[config.mk]
export PLATFORM = asap7
export DESIGN_NAME = recur_controller_flat
export DESIGN_NICKNAME = d
export VERILOG_FILES = /design/src/rtl/recur_controller_if.sv /design/src/rtl/recur_controller.sv /design/src/flat_wrapper.sv
export SDC_FILE = /design/constraint.sdc
export NUM_CORES = 1
export LEC_CHECK = 0
export ABC_AREA = 1
export BUFFER_PORTS_ARGS = -buffer_cell BUFx2_ASAP7_75t_R
export CAP_MARGIN = 20
export CORE_ASPECT_RATIO = 2
export CORE_UTILIZATION = 45
export CORNER = BC
export CTS_CLUSTER_DIAMETER = 10
export DETAILED_ROUTE_END_ITERATION = 8
export PLACE_DENSITY = 0.7
export SYNTH_ARGS = -nofsm -noshare
export SYNTH_HDL_FRONTEND = slang
export SYNTH_SLANG_ARGS = --single-unit
[constraint.sdc]
# times in ps, capacitances in fF
create_clock -name clk -period 188 [get_ports clk]
set_clock_uncertainty 5 [all_clocks]
set_input_delay 9.4 -clock clk [delete_from_list [all_inputs] [get_ports clk]]
set_output_delay 9.4 -clock clk [all_outputs]
set_load 5 [all_outputs]
[src/rtl/recur_controller_if.sv]
//------------------------------------------------------------------------------
// recur_controller_if
//   Bundles the request handshake, the run report and the datapath
//   control/status lines of the recurrence controller.
//
//   Request side : start, entry_in (to controller); ready (from controller)
//   Report side  : valid, error, cycles, entry (from controller)
//   Datapath side: load_init, alu, updater, cal_res, poping, res_updater
//                  (controller strobes); updated, done, backtrack,
//                  cal_update (datapath status)
//
//   Modports:
//     slave  - the controller's view
//     master - the view of whatever drives requests and the datapath status
//------------------------------------------------------------------------------
`timescale 1ns/1ps

interface recur_controller_if #(
  parameter int SIZE  = 4,
  parameter int CNT_W = 16
);
  logic             start;
  logic [SIZE-1:0]  entry_in;
  logic             ready;
  logic             valid;
  logic             error;
  logic [CNT_W-1:0] cycles;
  logic [SIZE-1:0]  entry;

  logic             load_init;
  logic             alu;
  logic             updater;
  logic             cal_res;
  logic             poping;
  logic             res_updater;

  logic             updated;
  logic             done;
  logic             backtrack;
  logic             cal_update;

  modport slave (
    input  start, entry_in, updated, done, backtrack, cal_update,
    output ready, valid, error, cycles, entry,
           load_init, alu, updater, cal_res, poping, res_updater
  );

  modport master (
    output start, entry_in, updated, done, backtrack, cal_update,
    input  ready, valid, error, cycles, entry,
           load_init, alu, updater, cal_res, poping, res_updater
  );
endinterface

[src/rtl/recur_controller.sv]
//------------------------------------------------------------------------------
// recur_controller
//   Sequencing FSM for the recurrence datapath f(n) = 2*f(n-1) + 3*f(n-2),
//   f(0) = f(1) = 1. Accepts a request on start/ready, steps the datapath
//   through init / evaluate / push / calculate / pop until it reports done,
//   then pulses valid and reports the run length in cycles.
//
//   Ports:
//     clk  - rising-edge clock
//     rst  - asynchronous, active-low reset
//     bus  - recur_controller_if.slave (handshake, report, datapath strobes
//            and status)
//
//   Parameters:
//     SIZE    - entry width (matches the datapath)
//     CNT_W   - run-length counter width
//     TIMEOUT - watchdog limit in non-idle cycles
//
//   Optional feature macro: CTRL_TIMEOUT_EN
//     Defined   : watchdog aborts a run to IDLE with error set once the run
//                 has spent TIMEOUT non-idle cycles.
//     Undefined : no watchdog, error tied low, TIMEOUT unused.
//------------------------------------------------------------------------------
`timescale 1ns/1ps

module recur_controller #(
  parameter int SIZE    = 4,
  parameter int CNT_W   = 16,
  parameter int TIMEOUT = 255
) (
  input  logic               clk,
  input  logic               rst,
  recur_controller_if.slave  bus
);

  typedef enum logic [3:0] {
    IDLE,
    INIT,
    EVAL,
    PUSH,
    CALC,
    CHECK,
    POP,
    RESN,
    FIN
  } state_t;

  state_t           r_state;
  state_t           w_next;

  // r_count holds the number of non-idle cycles of the current run,
  // including the cycle in progress (1 in INIT).
  logic [CNT_W-1:0] r_count;
  logic [CNT_W-1:0] w_countInc;
  logic [CNT_W-1:0] r_cycles;
  logic [SIZE-1:0]  r_entry;

  logic             r_ready;
  logic             r_valid;
  logic             r_loadInit;
  logic             r_alu;
  logic             r_updater;
  logic             r_calRes;
  logic             r_poping;
  logic             r_resUpdater;

  // updated and cal_update are informational only and never steer the FSM.
  logic             w_unusedStatus;
  assign w_unusedStatus = bus.updated ^ bus.cal_update;

  // Saturating increment: the counter sticks at all-ones instead of wrapping.
  assign w_countInc = (&r_count) ? r_count : r_count + 1'b1;

`ifdef CTRL_TIMEOUT_EN
  localparam logic [CNT_W-1:0] TIMEOUT_VAL = CNT_W'(TIMEOUT);

  logic r_error;
  logic w_timeout;

  // FIN is excluded so a run that finishes on the limit still reports valid.
  assign w_timeout = (r_state != IDLE) && (r_state != FIN) &&
                     (r_count == TIMEOUT_VAL);
`else
  localparam int unusedTimeout = TIMEOUT;
`endif

  // Next-state selection; the watchdog, when present, overrides the normal
  // transition and drops the run straight back to IDLE.
  always_comb begin
    w_next = r_state;
    case (r_state)
      IDLE:    if (bus.start) w_next = INIT;
      INIT:    w_next = EVAL;
      EVAL: begin
        if (r_entry < SIZE'(2))
          w_next = FIN;
        else if (bus.backtrack)
          w_next = CALC;
        else
          w_next = PUSH;
      end
      PUSH:    w_next = EVAL;
      CALC:    w_next = CHECK;
      CHECK:   w_next = bus.done ? FIN : POP;
      POP:     w_next = RESN;
      RESN:    w_next = EVAL;
      FIN:     w_next = IDLE;
      default: w_next = IDLE;
    endcase
`ifdef CTRL_TIMEOUT_EN
    if (w_timeout) w_next = IDLE;
`endif
  end

  // State, run bookkeeping and registered outputs. Every output is decoded
  // from the state being entered so it is high exactly while that state is
  // current, and never glitches between strobes.
  always_ff @(posedge clk or negedge rst) begin
    if (!rst) begin
      r_state      <= IDLE;
      r_ready      <= 1'b1;
      r_valid      <= 1'b0;
      r_loadInit   <= 1'b0;
      r_alu        <= 1'b0;
      r_updater    <= 1'b0;
      r_calRes     <= 1'b0;
      r_poping     <= 1'b0;
      r_resUpdater <= 1'b0;
      r_count      <= '0;
      r_cycles     <= '0;
      r_entry      <= '0;
    end else begin
      r_state      <= w_next;
      r_ready      <= (w_next == IDLE);
      r_valid      <= (w_next == FIN);
      r_loadInit   <= (w_next == INIT);
      r_alu        <= (w_next == EVAL);
      r_updater    <= (w_next == PUSH);
      r_calRes     <= (w_next == CALC);
      r_poping     <= (w_next == POP);
      r_resUpdater <= (w_next == RESN);

      if (r_state == IDLE) begin
        if (bus.start) begin
          r_entry <= bus.entry_in;
          r_count <= CNT_W'(1);
        end
      end else begin
        r_count <= w_countInc;
      end

      // Publishing on entry to FIN makes cycles readable alongside valid;
      // the incremented value already counts the FIN cycle itself.
      if (w_next == FIN) r_cycles <= w_countInc;
`ifdef CTRL_TIMEOUT_EN
      if (w_timeout) r_cycles <= TIMEOUT_VAL;
`endif
    end
  end

`ifdef CTRL_TIMEOUT_EN
  // Sticky abort flag: raised together with the forced return to IDLE and
  // cleared only by the next accepted request.
  always_ff @(posedge clk or negedge rst) begin
    if (!rst) begin
      r_error <= 1'b0;
    end else if (w_timeout) begin
      r_error <= 1'b1;
    end else if (r_state == IDLE && bus.start) begin
      r_error <= 1'b0;
    end
  end

  assign bus.error = r_error;
`else
  assign bus.error = 1'b0;
`endif

  assign bus.ready       = r_ready;
  assign bus.valid       = r_valid;
  assign bus.cycles      = r_cycles;
  assign bus.entry       = r_entry;
  assign bus.load_init   = r_loadInit;
  assign bus.alu         = r_alu;
  assign bus.updater     = r_updater;
  assign bus.cal_res     = r_calRes;
  assign bus.poping      = r_poping;
  assign bus.res_updater = r_resUpdater;

endmodule

[src/flat_wrapper.sv]
// flat-port wrapper written by rule: the top's interface ports become plain ports
module recur_controller_flat 
#(
  parameter int SIZE    = 4,
  parameter int CNT_W   = 16,
  parameter int TIMEOUT = 255
)
  (clk, rst, bus_start, bus_entry_in, bus_updated, bus_done, bus_backtrack, bus_cal_update, bus_ready, bus_valid, bus_error, bus_cycles, bus_entry, bus_load_init, bus_alu, bus_updater, bus_cal_res, bus_poping, bus_res_updater);
  recur_controller_if #(.SIZE(SIZE), .CNT_W(CNT_W)) bus_i ();
  input  logic clk;
  input  logic rst;
  input wire logic [$bits(bus_i.start)-1:0] bus_start;
  input wire logic [$bits(bus_i.entry_in)-1:0] bus_entry_in;
  input wire logic [$bits(bus_i.updated)-1:0] bus_updated;
  input wire logic [$bits(bus_i.done)-1:0] bus_done;
  input wire logic [$bits(bus_i.backtrack)-1:0] bus_backtrack;
  input wire logic [$bits(bus_i.cal_update)-1:0] bus_cal_update;
  output wire logic [$bits(bus_i.ready)-1:0] bus_ready;
  output wire logic [$bits(bus_i.valid)-1:0] bus_valid;
  output wire logic [$bits(bus_i.error)-1:0] bus_error;
  output wire logic [$bits(bus_i.cycles)-1:0] bus_cycles;
  output wire logic [$bits(bus_i.entry)-1:0] bus_entry;
  output wire logic [$bits(bus_i.load_init)-1:0] bus_load_init;
  output wire logic [$bits(bus_i.alu)-1:0] bus_alu;
  output wire logic [$bits(bus_i.updater)-1:0] bus_updater;
  output wire logic [$bits(bus_i.cal_res)-1:0] bus_cal_res;
  output wire logic [$bits(bus_i.poping)-1:0] bus_poping;
  output wire logic [$bits(bus_i.res_updater)-1:0] bus_res_updater;
  assign bus_i.start = bus_start;
  assign bus_i.entry_in = bus_entry_in;
  assign bus_i.updated = bus_updated;
  assign bus_i.done = bus_done;
  assign bus_i.backtrack = bus_backtrack;
  assign bus_i.cal_update = bus_cal_update;
  assign bus_ready = bus_i.ready;
  assign bus_valid = bus_i.valid;
  assign bus_error = bus_i.error;
  assign bus_cycles = bus_i.cycles;
  assign bus_entry = bus_i.entry;
  assign bus_load_init = bus_i.load_init;
  assign bus_alu = bus_i.alu;
  assign bus_updater = bus_i.updater;
  assign bus_cal_res = bus_i.cal_res;
  assign bus_poping = bus_i.poping;
  assign bus_res_updater = bus_i.res_updater;
  recur_controller #(.SIZE(SIZE), .CNT_W(CNT_W), .TIMEOUT(TIMEOUT)) u_core (.clk(clk), .rst(rst), .bus(bus_i));
endmodule
-- Word level (Yosys, flattened, before mapping)
Cells that the tools add are included.
- input bits: 11
- word-level logic and storage cells: 42
- bits in registers: 48
- output and inout port bits: 29
- $add $sub $neg: 1
- $lt $le $gt $ge: 1
- reduce and logical (&&, ||, !) cells: 5
- muxes and demuxes: 8
- equality and inequality tests: 15
- operators with widths (kind ; number):
    two-way mux 16 bit ; 3
    == test 4 x 3 -> 1 bit, second input constant ; 7
    case mux 4 bit (6 select lines) ; 1
    adder 16 x 1 -> 16 bit, second input constant ; 1
    == test 4 x 2 -> 1 bit, second input constant ; 4
    AND reduction 16 bit ; 1
    two-way mux 4 bit ; 3
    == test 4 x 1 -> 1 bit, second input constant ; 2
    zero test 4 bit ; 2
    == test 4 bit, second input constant ; 1
    < comparator 4 x 2 -> 1 bit, second input constant ; 1
    two-way mux 3 bit ; 1
    OR reduction 3 bit ; 1
    != test 2 bit, second input constant ; 1
    AND reduction 2 bit ; 1

-- Longest topological paths before layout
Gate-level depths: netlist of the first run.
- word-level depth: 4
- mapped depth: 8
- mapped depth without buffers: 8

-- Worst setup path after synthesis of the first run
No wires, ideal clock.
- path kind: register to register
- start point: register u_core.r_count[4]
- end point: register u_core.r_count[11]
- setup time: 15.5 ps
- path slack: -7.3 ps
- path buffers: 0
- stages on the path, launching flop included: 9
- data arrival time: 174.8 ps
- path through: DFFASRHQNx1 > NOR2x2 > NAND2x2 > NOR2x2 > NAND2x2 > INVx6 > OAI21x1 > NAND2x1 > OAI21x1
- cells in the longest elaborated chain, start to end: 3
- elaborated cells between the ends (all ways): 4
- those cells by class: add/sub: 1; mux: 2; reduce/logical: 1
- ends and longest elaborated chain (element ; RTL line ; RTL):
    start, declared ; recur_controller.sv:53 ; logic [CNT_W-1:0] r_count;
    start signal, assigned ; recur_controller.sv:149 ; r_count <= w_countInc;
    adder 16 x 1 -> 16 bit or AND reduction 16 bit (tied branches) ; recur_controller.sv:72 ; assign w_countInc = (&r_count) ? r_count : r_count + 1'b1;
    two-way mux 16 bit (*) ; recur_controller.sv:72 ;
    two-way mux 16 bit (*) ; recur_controller.sv:143 ; if (r_state == IDLE) begin
Every way passes the cells marked *; elsewhere a longest branch is shown, timed or not.
A chain may end at the register's enable or synchronous reset.

-- Final worst setup path of the first run
- start point: register u_core.r_count[2]
- end point: register u_core.r_count[11]
The elaborated chain is that of the path after synthesis.

==> results.md, run 1 <==
* Crit path buffers/inverters at 1
* Hold path depth at 5
* Ys Warns at 1
* Total design power at about 1.8 mW
* Post-synthesis adder-cell area fraction at 0%
* Max-slew violations at 0
* #FFs+latches synth at 47
* Max VDD drop at between 6 and 7 mV
* CTS tree: done
* Power Dens Cells at 35,550 mW/mm2
* CP top delay family: simple AND/OR/NAND/NOR gates
* R2r startpoint: u_core.r_count[2]
* Hold_sp: bus_done
* Post-Layout Inst Area at just over 50 um2
* Placed Area at between 40 and 50 um2
* ANT cells at 0
* Number of global-route vias before repair at between 2,000 and 3,000
* CP Cell Sequence: NOR2x2, NAND2x2, NOR2x2, NAND2x2, INVx6, OAI21x1, NAND2x1, OAI21x1
* Row cnt at between 40 and 50
* Combinational family with the most area after synthesis: simple AND/OR/NAND/NOR gates
* Placed Cells at around 460
* Setup TNS at 0 ps
* Commonest cells in the netlist: INVx1 (54), DFFASRHQNx1 (47), NAND2x1 (36), OAI21x1 (25), NOR2x1 (20)
* Xor-xnor portion of the synthesized cell area at around 1.7%
* Vias per cell at ~5.3
* WP data arrival at between 200 and 250 ps
* Worst setup EP type: flop
* Antenna Nets Post-Route at 0
* CTS root buffer: BUFx4
* First-pass GRT wire length at about 1200 um
* Kind of critical path: reg -> reg
* CP max FO at 7
* Pin count of the biggest net entering global routing at 28
* Post-synthesis instance area at around 38 um2
* Port Buffers at 36
* Net Sw Power at slightly above 800 uW
* Synth top area share at a little under half
* Sw Share at 45.27%
* R2R cell count at 8
* Top FF cell, synth: DFFASRHQNx1
* Int Power at approximately 980 uW
* Syn Area/Cell at between 0.1 and 0.15 um2
* Hold Vio Cnt, Final at 0
* GP Congestion at 0.5342
* GRT Util Overall at between 7 and 8%
* DR pass1 iterations at 4
* Sequential Power Share at around 31%
* Fin crit share at 97.71%
* Clock Sinks at 47
* Total CTS buffers at 5
* Worst Max-Slew Pin Slew at between 90 and 100 ps
* # Max-Cap Violations at 0
* Filler cell count in the final layout at approximately 460
* Ratio of cells with drive above 1 in the final layout at 32.27%
* Complex-gate fraction of the synthesized area at 16.59%
* Post-layout util at between 60% and 70%
* Status: completed
* Post-synthesis sequential area ratio at 47.36%
* Grt ovf at 0
* Most frequent cell after synthesis: INVx1
* Clock Latency Late Sink at ~45 ps
* Post-synthesis simple-gate area fraction at between 20 and 30%
* Worst reg2reg setup slack at ~4.3 ps
* Initial Utilization at between 40% and 50%
* FFs w/ async S/R, synth at 100.0%
* Initial DRC Count at 37
* Syn Inst Count at ~270
* Clk pin slew, worst setup/hold paths at approximately 22 ps
* Max Root-Sink Buffers at 2
* Hpwl dp at 547.6 um
* Synth cell types at 27
* Final WS setup at between 4 and 5 ps
* Clock share of power at a little over an eighth
* Min Hold Slack at around 3.3 ps
* # nets final at roughly 420
* Crit-path slowest cell: DFFASRHQNx1
* Core footprint at roughly 82 um2
* Chip width at about 8.5 um
* Die H at 14.93 um
* Via count at ~2,600
* Slowest stage delay, CP at between 50 and 60 ps
* Detailed Route WL at ~710 um
* Critical R2R Capture: u_core.r_count[11]
* Post-Place Setup Slack at approximately 2.7 ps
* WL/cell at ~1.4 um
* # DRC at 0
* Die footprint at around 130 um2
* Min-Delay Path Class: in -> reg
* Top Ports at 40
* Post-Layout Cell Count at 500
* Max Fclk at roughly 5400 MHz
* Synth area leader: DFFASRHQNx1
* Final setup fails at 0
* H-tree depth at 2
* Combinational Power Share at 55.7%
* Pleak at between 20 and 30 nW
* WP data required at roughly 210 ps
* Startpoint Class: flop
* Area added between synthesis and finish at 33.99%
* Fin crit period at 183.7 ps
* Worst hold path endpoint: u_core.bus.poping
* Slew HR at between 70% and 80%
* Synth top area cells: DFFASRHQNx1 (47%), NAND2x1 (8.4%), OAI21x1 (7.8%)
==> placed cells by master, fill, tap and decap left out <==
cell type | synthesis | layout
AND2x2 | 6 | 6
AND3x1 | 6 | 6
AND4x1 | 3 | 3
AO21x1 | 7 | 7
AO22x1 | 1 | 1
AOI21x1 | 8 | 8
BUFx2 | 7 | 55
BUFx3 | 2 | 34
BUFx4 | 0 | 5
BUFx6f | 0 | 5
BUFx8 | 0 | 2
DFFASRHQNx1 | 47 | 47
INVx1 | 54 | 54
INVx2 | 2 | 2
INVx4 | 0 | 1
INVx6 | 1 | 1
NAND2x1 | 36 | 36
NAND2x2 | 5 | 5
NAND3x1 | 6 | 6
NOR2x1 | 20 | 19
NOR2x2 | 4 | 5
NOR3x1 | 3 | 3
OA211x2 | 1 | 1
OA21x2 | 5 | 5
OAI21x1 | 25 | 25
OAI22x1 | 7 | 7
OR4x1 | 3 | 3
OR5x1 | 2 | 2
TIEHIx1 | 1 | 47
TIELOx1 | 1 | 1
XOR2x2 | 4 | 4
==> power by group through the flow <==
stage          Combinational, mW  Sequential (mW)  Clock [mW]
2_1_floorplan              0.726            0.565           0
3_3_place_gp               0.947            0.564           0
3_5_place_dp               0.955            0.565           0
4_1_cts                    0.966            0.555       0.244
5_1_grt                     1.04            0.560       0.251
6_report                   0.998            0.555       0.239
==> kinds of logic (layout without fill, tap and decap cells) <==
group                  after synthesis  after routing
AND/OR/NAND/NOR                     94             94
buffers and inverters               66            159
AO/OA/AOI/OAI                       54             54
flip-flops                          47             47
XOR/XNOR                             4              4
other                                2             48
==> flip-flops by register name (all words and copies together), names as in the netlist <==
register	cells
u_core.bus.entry	4
u_core.bus.poping	1
u_core.bus.cycles	16
u_core.bus.updater	1
u_core.bus.alu	1
u_core.r_count	16
u_core.bus.cal_res	1
u_core.bus.load_init	1
u_core.r_state	4
u_core.bus.res_updater	1
u_core.bus.ready	1
==> routing by layer <==
layer	part of all wire, %	vias up	track usage [%]	wire (um)
M5	4.5	0	3.286	32
M6	0	0	0	0
M7	0	-	0	0
M2	27	1449	12.14	196
M3	62	102	18.03	444
M1	-	1056	-	-
M4	5.6	33	2.005	40
==> worst max path at each step <==
stage / start / endpoint / slack (ps) / cells past startpoint
2_1_floorplan: u_core.r_count[5] / u_core.r_count[11] / -4 / 8
3_3_place_gp: u_core.r_state[3] / u_core.bus.cycles[11] / 5 / 7
3_5_place_dp: u_core.r_state[3] / u_core.bus.cycles[11] / 3 / 7
4_1_cts: u_core.r_state[3] / u_core.bus.cycles[11] / 0.7 / 7
5_1_grt: u_core.r_count[3] / u_core.r_count[11] / -0.2 / 8
6_report: u_core.r_count[2] / u_core.r_count[11] / 4 / 8
==> worst reg2reg max path, stage by stage (launching register included) <==
cell         delay, ps
DFFASRHQNx1         51
NOR2x2              15
NAND2x2             16
NOR2x2              12
NAND2x2             23
INVx6               13
OAI21x1             12
NAND2x1             11
OAI21x1             10
==> timing repair <==
action / 4_1_cts / 5_1_grt
hold endpoints to repair: 41 / 0
setup buffers: 0 / 9
hold buffers: 19 / 0
endpoints found under the setup margin: 0 / 12
resized for setup: 0 / 2
==> cell type report <==
class                           instances  area [um2]  share of cell area [%]
Multi-Input combinational cell        152       16.49                   32.72
Clock buffer                            7      0.8602                   1.707
Inverter                               57       2.595                   5.149
Tap cell                               94       2.741                   5.438
Sequential cell                        47       17.82                   35.35
Timing Repair Buffer                   94       7.713                   15.30
Clock inverter                          1     0.08748                  0.1736
Tie cell                               48       2.100                   4.165
Power figures use the tool's default switching activity.
==> inputs of run 2 (changes only) <==
PLACE_DENSITY = default   (was 0.7)
PLACE_DENSITY_LB_ADDON = 0.05   (was default)
==> results.md, run 2 (synthesized netlist as in run 1, its figures left out) <==
* Commonest non-fill, non-tap cells in the layout: INVx1 (54), BUFx2 (54), DFFASRHQNx1 (47), TIEHIx1 (47), NAND2x1 (35)
* Max Fclk at 5413 MHz (-0.56%)
* Clock Sinks at 47 (unchanged)
* # nets final at 414 (-0.48%)
* Startpoint Class: flop
* R2R cell count at 8 (unchanged)
* Worst reg2reg setup slack at 3 ps (about the same)
* Critical R2R Capture: u_core.r_count[5]
* GRT Util Overall at 7.494% (+0.068 points)
* WL/cell at 1.425 um (-0.10%)
* Pin count of the biggest net entering global routing at 25 (-11%)
* Fin crit period at 184.7 ps (+1.038 ps)
* Combinational Power Share at 55.4% (-0.3 points)
* Max Root-Sink Buffers at 2 (unchanged)
* RSZ-0062 raised after global routing: true
* Detailed Route WL at 708 um (-0.70%)
* Hold_sp: bus_start
* Worst hold path endpoint: u_core.r_count[13]
* GP Congestion at 0.5486 (+2.7%)
* Clock Latency Late Sink at 43 ps (-2 ps)
* Sw Share at 44.72% (-0.55 points)
* Total design power at 1.788 mW (-0.20%)
* Slew HR at 75.19% (+4.0 points)
* M3 WL post-DR at 426 um (-4.1%)
* Top Ports at 40 (unchanged)
* Post-Layout Cell Count at 497 (-0.60%)
* Fin crit share at 98.26% (+0.55 points)
* Via count at 2,622 (-0.68%)
* Worst Max-Slew Pin Slew at 79.41 ps (-12.79 ps)
* Core footprint at 81.55 um2 (unchanged)
* Net Sw Power at 799.7 uW (-1.4%)
* Hold Vio Cnt, Final at 0 (unchanged)
* Max VDD drop at 8.043 mV (+15%)
* Ratio of cells with drive above 1 in the final layout at 32.01% (-0.26 points)
* R2r startpoint: u_core.r_count[2]
* Initial Utilization at 46.13% (unchanged)
* Die H at 14.93 um (unchanged)
* Sequential Power Share at 31.1% (about the same)
* Max-slew violations at 0 (unchanged)
* Power Dens Cells at 35,450 mW/mm2 (-0.29%)
* Chip width at 8.464 um (unchanged)
* Pleak at 26.02 nW (+0.98%)
* Int Power at 988.4 uW (+0.80%)
* WP data arrival at 217 ps (+8 ps)
* Setup TNS at 0 ps (unchanged)
* M2 Routed Length at 221 um (+13%)
* WL M4 at 34 um (-15%)
* CP max FO at 6 (-1)
* Row cnt at 47 (unchanged)
* Port Buffers at 36 (unchanged)
* Status: completed
* H-tree depth at 2 (unchanged)
* Antenna Nets Post-Route at 0 (unchanged)
* CTS tree: done
* DR pass1 iterations at 4 (unchanged)
* ANT cells at 0 (unchanged)
* First-pass GRT wire length at 1176 um (+1.6%)
* Vias per cell at 5.276 (about the same)
* Clk pin slew, worst setup/hold paths at 19 ps (-3 ps)
* Area added between synthesis and finish at 34.11% (about the same)
* Clock share of power at 13.5% (about the same)
* Kind of critical path: reg -> reg
* # DRC at 0 (unchanged)
* Hold path depth at 4 (-1)
* CTS root buffer: BUFx4
* Min-Delay Path Class: in -> reg
* Die footprint at 126.4 um2 (unchanged)
* WP data required at 220 ps (+7 ps)
* Placed Cells at 463 (-0.22%)
* Number of global-route vias before repair at 2,634 (+1.2%)
* Initial DRC Count at 34 (-8.1%)
* Final setup fails at 0 (unchanged)
* Grt ovf at 0 (unchanged)
* Total CTS buffers at 5 (unchanged)
* Hpwl dp at 554.3 um (+1.2%)
* Worst setup EP type: flop
* # Max-Cap Violations at 0 (unchanged)
## run 2: cell types whose count changed in the layout (fill, tap and decap cells not counted), sizes merged
cell / previous run / this run
BUF: 101 / 99
INV: 58 / 57
## run 2: worst max-delay path by stage
| stage | from | endpoint | slack (ps) | depth (start not counted) |
|---|---|---|---|---|
| global placement | u_core.r_state[3] | u_core.bus.cycles[7] | 5 | 7 |
| detailed placement | u_core.r_count[2] | u_core.r_count[5] | 5 | 8 |
| global route | u_core.r_count[2] | u_core.r_count[5] | -1 | 8 |
| CTS | u_core.r_state[3] | u_core.bus.cycles[7] | 0.3 | 7 |
| finish | u_core.r_count[2] | u_core.r_count[5] | 3 | 8 |
| floorplan | u_core.r_count[5] | u_core.r_count[11] | -4 | 8 |
## run 2: area by class of cell
cell class / instances / area, um2
fill: 476 / 31.10
sequential: 47 / 17.82
multi-input combinational: 152 / 16.55
timing repair buffer: 92 / 7.727
tap: 94 / 2.741
inverter: 57 / 2.595
tie: 48 / 2.100
clock buffer: 7 / 0.9185
## run 2: worst max-delay path, cell delays in order, from the launching register on
cell and delay, ps:
DFFASRHQNx1 53, NOR2x2 14, NAND2x2 18, NOR2x2 12, NAND2x2 24, INVx6 10
BUFx12f 15, AOI21x1 14, OAI22x1 11
## run 2: power by group through the flow
stage / Sequential [mW] / Clock, mW / Combinational (mW)
CTS: 0.556 / 0.246 / 0.966
global route: 0.562 / 0.254 / 1.04
global placement: 0.564 / 0 / 0.949
finish: 0.556 / 0.241 / 0.991
floorplan: 0.565 / 0 / 0.726
detailed placement: 0.565 / 0 / 0.955
## run 2: stage by stage
stage                     util (%)  hold slack (ps)  setup slack, ps  instance area [um2]
after floorplan                  -           -21.39           -3.522                39.69
after global placement       57.73            19.36            4.787                47.08
after detailed placement     57.73            19.85            4.907                47.08
after CTS                    60.47            1.380           0.2720                49.31
after global routing         61.86            1.783           -1.001                50.45
final                        61.86            3.268            3.268                50.45
## run 2: routing by layer
| layer | up-vias | part of all wire (%) | global-route usage [%] |
|---|---|---|---|
| M1 | 1051 | - | - |
| M6 | 0 | 0 | 0 |
| M3 | 79 | 60 | 17.96 |
| M2 | 1459 | 31 | 12.86 |
| M7 | - | 0 | 0 |
| M4 | 33 | 4.8 | 2.073 |
| M5 | 0 | 3.7 | 2.958 |
## run 2: what timing repair did
| item | CTS | global route |
|---|---|---|
| gates resized for setup | 0 | 6 |
| setup buffers | 0 | 9 |
| endpoints found under the hold margin | 38 | 0 |
| hold buffers | 18 | 0 |
| endpoints found under the setup margin | 0 | 23 |
